--- src/rtl/ir_tx_scheduler.sv ---
// Round-robin scheduler that time-shares one IR emitter between NUM_REQ requesters.
// Each grant is one fixed-length carrier burst followed by a mandatory quiet gap.
module ir_tx_scheduler #(
  parameter int unsigned NUM_REQ      = 3,
  parameter int unsigned BURST_CYCLES = 100000,
  parameter int unsigned GAP_CYCLES   = 50000,
  parameter int unsigned CNT_W        = 24
) (
  input  logic                   CLK100MHZ,
  input  logic                   rst_n,
  input  logic [NUM_REQ-1:0]     req,
  input  logic [2*NUM_REQ-1:0]   req_freq,
  input  logic                   abort,
  output logic                   emit_enable,
  output logic [1:0]             emit_freq_sel,
  output logic [NUM_REQ-1:0]     grant,
  output logic [NUM_REQ-1:0]     done,
  output logic [NUM_REQ-1:0]     aborted,
  output logic                   busy
);

  localparam int unsigned PTR_W = (NUM_REQ > 1) ? $clog2(NUM_REQ) : 1;
  localparam logic [CNT_W-1:0] BURST_LAST = CNT_W'(BURST_CYCLES - 1);
  localparam logic [CNT_W-1:0] GAP_LAST   = CNT_W'(GAP_CYCLES - 1);

  typedef enum logic [1:0] {
    IDLE  = 2'd0,
    BURST = 2'd1,
    GAP   = 2'd2
  } state_t;

  state_t             state, state_d;
  logic [CNT_W-1:0]   cnt, cnt_d;
  logic [PTR_W-1:0]   rr_ptr, rr_d;
  logic [NUM_REQ-1:0] grant_d;
  logic [1:0]         freq_d;
  logic               en_d, busy_d;

  logic [NUM_REQ-1:0] eligible;
  logic               win_found;
  logic [PTR_W-1:0]   win_idx;
  logic [1:0]         win_code;
  int unsigned        j;

  // Eligibility and first-eligible search upward from rr_ptr with wrap
  always_comb begin
    eligible  = '0;
    win_found = 1'b0;
    win_idx   = '0;
    win_code  = 2'b00;
    j         = 0;
    for (int unsigned i = 0; i < NUM_REQ; i++) begin
      eligible[i] = req[i] && (req_freq[2*i +: 2] != 2'b00);
    end
    for (int unsigned k = 0; k < NUM_REQ; k++) begin
      j = (k + 32'(rr_ptr)) % NUM_REQ;
      if (!win_found && eligible[j]) begin
        win_found = 1'b1;
        win_idx   = PTR_W'(j);
        win_code  = req_freq[2*j +: 2];
      end
    end
  end

  // Next-state and next registered outputs
  always_comb begin
    state_d = state;
    cnt_d   = cnt;
    rr_d    = rr_ptr;
    grant_d = grant;
    freq_d  = emit_freq_sel;
    en_d    = emit_enable;
    busy_d  = busy;
    case (state)
      IDLE: begin
        if (win_found) begin
          state_d = BURST;
          cnt_d   = '0;
          rr_d    = (win_idx == PTR_W'(NUM_REQ - 1)) ? '0 : win_idx + PTR_W'(1);
          grant_d = NUM_REQ'(1) << win_idx;
          freq_d  = win_code;
          en_d    = 1'b1;
          busy_d  = 1'b1;
        end
      end
      BURST: begin
        if (abort || cnt == BURST_LAST) begin
          state_d = GAP;
          cnt_d   = '0;
          grant_d = '0;
          freq_d  = 2'b00;
          en_d    = 1'b0;
        end else begin
          cnt_d = cnt + CNT_W'(1);
        end
      end
      GAP: begin
        if (cnt == GAP_LAST) begin
          state_d = IDLE;
          cnt_d   = '0;
          busy_d  = 1'b0;
        end else begin
          cnt_d = cnt + CNT_W'(1);
        end
      end
      default: begin
        state_d = IDLE;
        cnt_d   = '0;
        grant_d = '0;
        freq_d  = 2'b00;
        en_d    = 1'b0;
        busy_d  = 1'b0;
      end
    endcase
  end

  always_ff @(posedge CLK100MHZ or negedge rst_n) begin
    if (!rst_n) begin
      state         <= IDLE;
      cnt           <= '0;
      rr_ptr        <= '0;
      grant         <= '0;
      emit_freq_sel <= 2'b00;
      emit_enable   <= 1'b0;
      busy          <= 1'b0;
    end else begin
      state         <= state_d;
      cnt           <= cnt_d;
      rr_ptr        <= rr_d;
      grant         <= grant_d;
      emit_freq_sel <= freq_d;
      emit_enable   <= en_d;
      busy          <= busy_d;
    end
  end

  // Status pulses must coincide with abort, so they are decoded from the owner register;
  // an abort on the final burst cycle suppresses done.
  assign done    = (state == BURST && cnt == BURST_LAST && !abort) ? grant : '0;
  assign aborted = (state == BURST && abort) ? grant : '0;

endmodule

--- config.mk ---
export PLATFORM = asap7
export DESIGN_NAME = ir_tx_scheduler
export DESIGN_NICKNAME = d
export VERILOG_FILES = /design/src/rtl/ir_tx_scheduler.sv
export SDC_FILE = /design/constraint.sdc
export NUM_CORES = 1
export LEC_CHECK = 0
export BUFFER_PORTS_ARGS = -buffer_cell BUFx2_ASAP7_75t_R
export CORE_ASPECT_RATIO = 1.2
export CORE_MARGIN = 0.75
export CORE_UTILIZATION = 50
export CORNER = TC
export DETAILED_ROUTE_END_ITERATION = 8
export PLACE_DENSITY_LB_ADDON = 0.3
export SLEW_MARGIN = 30
export SYNTH_ARGS = -nofsm -noshare
export SYNTH_HDL_FRONTEND = slang
export SYNTH_SLANG_ARGS = --single-unit
--- constraint.sdc ---
# times in ps, capacitances in fF
create_clock -name CLK100MHZ -period 475 [get_ports CLK100MHZ]
set_clock_uncertainty 5 [all_clocks]
set_input_delay 71.25 -clock CLK100MHZ [delete_from_list [all_inputs] [get_ports CLK100MHZ]]
set_output_delay 71.25 -clock CLK100MHZ [all_outputs]
set_load 1 [all_outputs]
==> summary.txt, run 1 <==
Synthesis
  – Top cells by count, synth: DFFASRHQNx1, AND3x1, NAND2x1
  – Synth warnings: 1
  – Most used DFF post-synth: DFFASRHQNx1
  – Mean area per synthesized cell: 0.139 um^2
  – Post-synth cell types: 33
  – Top post-synthesis cells by area: DFFASRHQNx1, AND3x1, NAND2x1, AO21x1, AND4x1
  – Mapped Cells: 229
  – Cell with the most instances after synthesis: DFFASRHQNx1
  – Cell taking the most area after synthesis: DFFASRHQNx1
  – Ys async rst share: 100%
  – Sequential area share after synthesis: 41.7%
  – Cell Area, Synth: 31.8 um^2
  – Yosys top cell area share: 41.7%
  – Register bit total from synthesis: 35

Timing
  – Hold Violations, Final: 0
  – Slew @ Worst Pin: 154 ps
  – Setup Total Neg Slack: 0 ps
  – F_max: 2650 MHz
  – Slew headroom: 51.8%
  – Minimum clock period: 377 ps
  – Fin. max-slew vios: 0
  – Setup-failing EPs final: 0
  – Period utilisation layout: 79.4%
  – PnR worst setup slack: 98.0 ps
  – Unrepaired setup endpoints after global routing: false

Clocking
  – CTS clk-pin slew, worst paths: 29 ps
  – CTS tree: done
  – Skew-Pair Late Insertion Delay: 51 ps
  – Post_cts resized: 0
  – H-Tree Depth: 2
  – CTS Sinks: 35
  – # Post-CTS Setup Buffers: 0
  – Clk root buf: BUFx2
  – Cts bufs inserted: 5
  – CTS Hold Bufs: 0
  – Clock Tree Buf Depth: 2

Worst setup path
  – Required @ worst endpoint: 504 ps
  – Crit path cell chain: OR4x2 > OR5x1 > OR4x2 > OR4x2 > XOR2x2 > AND2x4
  – Most used cell, CP: OR4x2
  – Startpoint class of the critical path: flop
  – Worst Path Max Fanout: 6
  – Arrival @ worst endpoint: 406 ps
  – Worst Setup Path Type: reg -> reg
  – Slowest cell delay on critical path: 74 ps
  – CP delay by family, top: simple AND/OR/NAND/NOR gates
  – CP Buf/Inv Count: 0
  – Slowest CP cell: DFFASRHQNx1
  – Worst Setup End Kind: flop

Route
  – Vias: 2369
  – M4 WL: 28 um
  – WL M2: 208 um
  – ANT nets after route: 0
  – DRC errors left: 0
  – Overall routed net length: 583 um
  – Wire length on M3: 327 um
  – Iter 0 DRT Violations: 28
  – Routed len/inst: 1.67 um
  – Pre-Repair DR Iteration Count: 4
  – Vias/cell: 6.77

Placed design
  – Placed Cells: 344
  – Post-DP HPWL: 448 um
  – Dpl ws: 102 ps
  – PortBufs: 24
  – GP Congestion: 0.559

Flow run
  – Max-cap check violation count: 0

GRT
  – Largest net degree at the start of global routing: 36
  – M3 usage: 20.2%
  – Gr busiest metal: M3
  – Tot GR Track Use: 8.64%
  – Number of global-route vias before repair: 2281
  – Global routing M4 resource utilization: 1.61%
  – M2 Use GR: 17.3%
  – Congestion Overflow GR: 0
  – First-pass GRT wire length: 998 um

Die
  – Starting density of the core: 50.9%
  – Row count: 32
  – Die width: 8.78 um
  – Die area: 89.9 um^2
  – Top Ports: 25
  – DIE HEIGHT: 10.2 um
  – Core area: 62.5 um^2

Layout
  – Filler instances: 357
  – Final-stage net count: 299
  – Final core occ: 58.9%
  – Area growth syn-to-layout: 15.8%
  – Multi-input logic area: 17.2 um^2
  – Antenna Cells: 0
  – Non-filler cells, final: 350
  – Ratio of cells with drive above 1 in the final layout: 25.2%
  – Register Area: 13.3 um^2

Outcome
  – Outcome: complete, no violations

Pwr
  – Total power: 0.267 mW
  – PD cells: 7240 mW/mm^2
  – P_leak: 25.3 nW
  – Worst vdd ir: 2070 uV

Min path
  – Hold Crit Class: in -> async
-- worst register-to-register path, delay by kind of cell (launching register included) --
family / cells / stage delay (ps)
simple gates: 5 / 245
flops: 1 / 74
xor+xnor: 1 / 38
-- layout by cell type, fill, tap and decap left out, drive strengths merged, types with 2 or more instances in the layout --
master,n
AO221,2
NAND2,22
XOR2,5
NOR2,10
TIEHI,35
BUF,30
OAI21,8
DFFASRHQN,35
AND2,9
OR2,10
AO32,3
OR4,8
AO21,15
OA21,6
AO31,2
OR3,13
AND5,6
OAI22,2
OR5,3
AND3,28
INV,18
AND4,11
-- report_power, final --
| part | total (mW) | leakage [nW] | switching (mW) | internal (mW) |
|---|---|---|---|---|
| logic | 0.128 | 19.7 | 0.0725 | 0.0554 |
| registers | 0.100 | 5.21 | 0.0199 | 0.0805 |
| clock network | 0.0385 | 0.409 | 0.0256 | 0.0129 |
| total | 0.267 | 25.3 | 0.118 | 0.149 |
-- stage by stage --
step                      area (um^2)  hold WS, ps
after global placement           36.4         57.1
after floorplan                  33.3         45.1
final                            36.8         36.5
after detailed placement         36.4         57.8
after global routing             36.8         39.6
after CTS                        36.8         39.6
-- final timing paths --
kind / from / to / slack [ps] / cells after the start
setup reg to reg: cnt[0] / cnt[18] / 98 / 6
min in group CLK100MHZ: grant[1] / grant[1] / 56 / 1
hold / removal: rst_n / cnt[13] / 36 / 1
max in group asynchronous: rst_n / emit_enable / 391 / 1
hold reg to reg: grant[1] / grant[1] / 56 / 1
setup / recovery: cnt[0] / cnt[18] / 98 / 6
-- cell families (layout without fill, tap and decap cells) --
logic type	Yosys count	in the layout	synth area share, %
AND/OR/NAND/NOR	122	122	36.9
AO/OA/AOI/OAI	40	40	14.2
flip-flops	35	35	41.7
buffers and inverters	25	48	4.08
XOR/XNOR	6	6	3.03
other	1	35	0.138
-- sequential cells by signal, indices dropped and copies added (netlist names) --
name,count
emit_enable,1
emit_freq_sel,2
state,2
cnt,24
grant,3
busy,1
rr_ptr,2
-- per-layer routing --
| metal | part of all wire [%] | vias up |
|---|---|---|
| M1 | - | 903 |
| M2 | 36 | 1323 |
| M3 | 56 | 119 |
| M4 | 4.8 | 24 |
| M5 | 3.3 | 0 |
| M6 | 0 | 0 |
| M7 | 0 | - |
-- final cells by class --
cell class	instances	area share (%)
repair buffers	24	4.75
clock buffers	6	1.19
well taps	64	5.07
flip-flops and latches	35	36.0
tie cells	35	4.16
multi-input cells	168	46.7
inverters	18	2.14
Power figures use the tool's default switching activity.
==> run 2: changes to the inputs <==
- clock period: 475 -> 389 ps (I/O delays scaled with it)
==> run 2 against run 1 <==
Effect of this change: flip-flop and latch count did not move; power rose by 33%; routed wire length decreased by 0.51%; via count grew 0.17%; global-route usage hardly changed; sequential share of layout area is 1.3 points lower; non-clock buffer count is 11 higher; first-iteration DRC count rose by 68%; final area increased by 3.7%; worst setup slack got worse by 80 ps; final cell count grew 3.7%; register-to-register slack worse by 80 ps; critical path type unchanged.
==> summary.txt, run 2 (synthesis results as in run 1) <==
Worst setup path
  – Slowest CP cell: DFFASRHQNx1
  – Worst Setup End Kind: flop
  – Worst Setup Path Type: reg -> reg
  – Slowest cell delay on critical path: 72 ps
  – Crit path cell chain: OR4x2 > OR5x1 > OR4x2 > OR4x2 > XOR2x2 > AND2x4
  – Required @ worst endpoint: 420 ps
  – Startpoint class of the critical path: flop
  – Arrival @ worst endpoint: 402 ps
  – Setup slack, reg-to-reg: 18 ps
  – Most used cell, CP: OR4x2
  – Worst Path Max Fanout: 6

Route
  – Wire length on M3: 320 um
  – ANT nets after route: 0
  – Routed len/inst: 1.60 um
  – Vias: 2373
  – M4 WL: 38 um
  – WL M2: 201 um
  – Overall routed net length: 580 um
  – Iter 0 DRT Violations: 47
  – DRC errors left: 0
  – Pre-Repair DR Iteration Count: 3
  – Vias/cell: 6.54

Die
  – Top Ports: 25
  – Row count: 32
  – Die width: 8.78 um
  – Die area: 89.9 um^2
  – Core area: 62.5 um^2
  – Starting density of the core: 50.9%
  – DIE HEIGHT: 10.2 um

Layout
  – Max reg flops: 24
  – Area growth syn-to-layout: 20.1%
  – Filler instances: 378
  – Most flops, register: cnt
  – Post-Layout Inst Area: 38.2 um^2
  – Ratio of cells with drive above 1 in the final layout: 28.4%
  – Most frequent cells in the layout: DFFASRHQNx1, TIEHIx1, BUFx2
  – Final-stage net count: 310
  – Biggest regs: cnt: 24 flops, grant: 3 flops
  – Antenna Cells: 0

Timing
  – Setup Total Neg Slack: 0 ps
  – PnR worst setup slack: 17.9 ps
  – Setup-failing EPs final: 0
  – Hold Violations, Final: 0
  – Unrepaired setup endpoints after global routing: false
  – Slew @ Worst Pin: 151 ps
  – Minimum clock period: 371 ps
  – F_max: 2690 MHz
  – Period utilisation layout: 95.4%
  – Slew headroom: 52.7%
  – Fin. max-slew vios: 0

Flow run
  – Max-cap check violation count: 0

Pwr
  – PD cells: 9310 mW/mm^2
  – Total power: 0.356 mW
  – P_leak: 27.8 nW
  – Worst vdd ir: 3540 uV

Placed design
  – Post-DP HPWL: 450 um
  – Dpl ws: 26.7 ps
  – PortBufs: 24
  – Placed inst area: 37.4 um^2
  – GP Congestion: 0.542

Outcome
  – Outcome: complete, no violations

GRT
  – First-pass GRT wire length: 990 um
  – Number of global-route vias before repair: 2311
  – Congestion Overflow GR: 0
  – Largest net degree at the start of global routing: 36
  – Tot GR Track Use: 8.60%

Clocking
  – Skew-Pair Late Insertion Delay: 52 ps
  – CTS Sinks: 35
  – CTS tree: done
  – CTS Hold Bufs: 0
  – H-Tree Depth: 2
  – # Post-CTS Setup Buffers: 0
  – Cts bufs inserted: 5
  – Clock Tree Buf Depth: 2
  – Clk root buf: BUFx2
  – Post_cts resized: 0
  – CTS clk-pin slew, worst paths: 33 ps

Min path
  – Hold Crit Class: in -> async
==> run 2: cell types whose count changed in the layout (fill, tap and decap cells not counted) <==
cell / change
BUFx3: +10
BUFx6f: +1
BUFx8: +2
==> run 2: final timing paths <==
path,startpoint,to,cells past startpoint
worst min-delay path,rst_n,cnt[8],1
worst max-delay path,cnt[2],cnt[18],6
worst max register to register,cnt[2],cnt[18],6
worst min register to register,grant[1],grant[1],1
min in group CLK100MHZ,req[2],grant[2],3
max in group asynchronous,rst_n,cnt[7],1
==> run 2: final cells by class <==
class,instances,area (um^2),area share (%)
tap,64,1.87,4.89
multi-input combinational,168,17.2,45.0
tie,35,1.53,4.01
sequential,35,13.3,34.7
clock buffer,8,0.787,2.06
inverter,18,0.787,2.06
timing repair buffer,35,2.77,7.25
==> run 2: per-stage QoR <==
step	hold slack, ps	cells	util [%]
global placement	57.2	355	59.8
floorplan	32.2	263	-
detailed placement	58.6	355	59.8
finish	21.6	363	61.1
CTS	25.3	363	61.1
global route	26.0	363	61.1
==> run 2: power breakdown <==
| part | switching [mW] | leakage (nW) | internal (mW) | total (mW) |
|---|---|---|---|---|
| Clock | 0.0343 | 0.887 | 0.0327 | 0.0670 |
| Sequential | 0.0140 | 5.21 | 0.0981 | 0.112 |
| Combinational | 0.100 | 21.7 | 0.0760 | 0.176 |
| Total | 0.149 | 27.8 | 0.207 | 0.356 |
==> run 2: layer usage <==
| layer | global-route usage [%] | vias up | part of all wire (%) |
|---|---|---|---|
| M1 | - | 927 | - |
| M2 | 17.4 | 1304 | 35 |
| M3 | 19.7 | 118 | 55 |
| M4 | 1.70 | 24 | 6.6 |
| M5 | 2.67 | 0 | 3.3 |
| M6 | 0 | 0 | 0 |
| M7 | 0 | - | 0 |
==> run 2: worst max-delay path, delay by kind of cell (launching register included) <==
| family | cells | cell delay [ps] |
|---|---|---|
| flops | 1 | 72 |
| xor+xnor | 1 | 38 |
| simple gates | 5 | 239 |
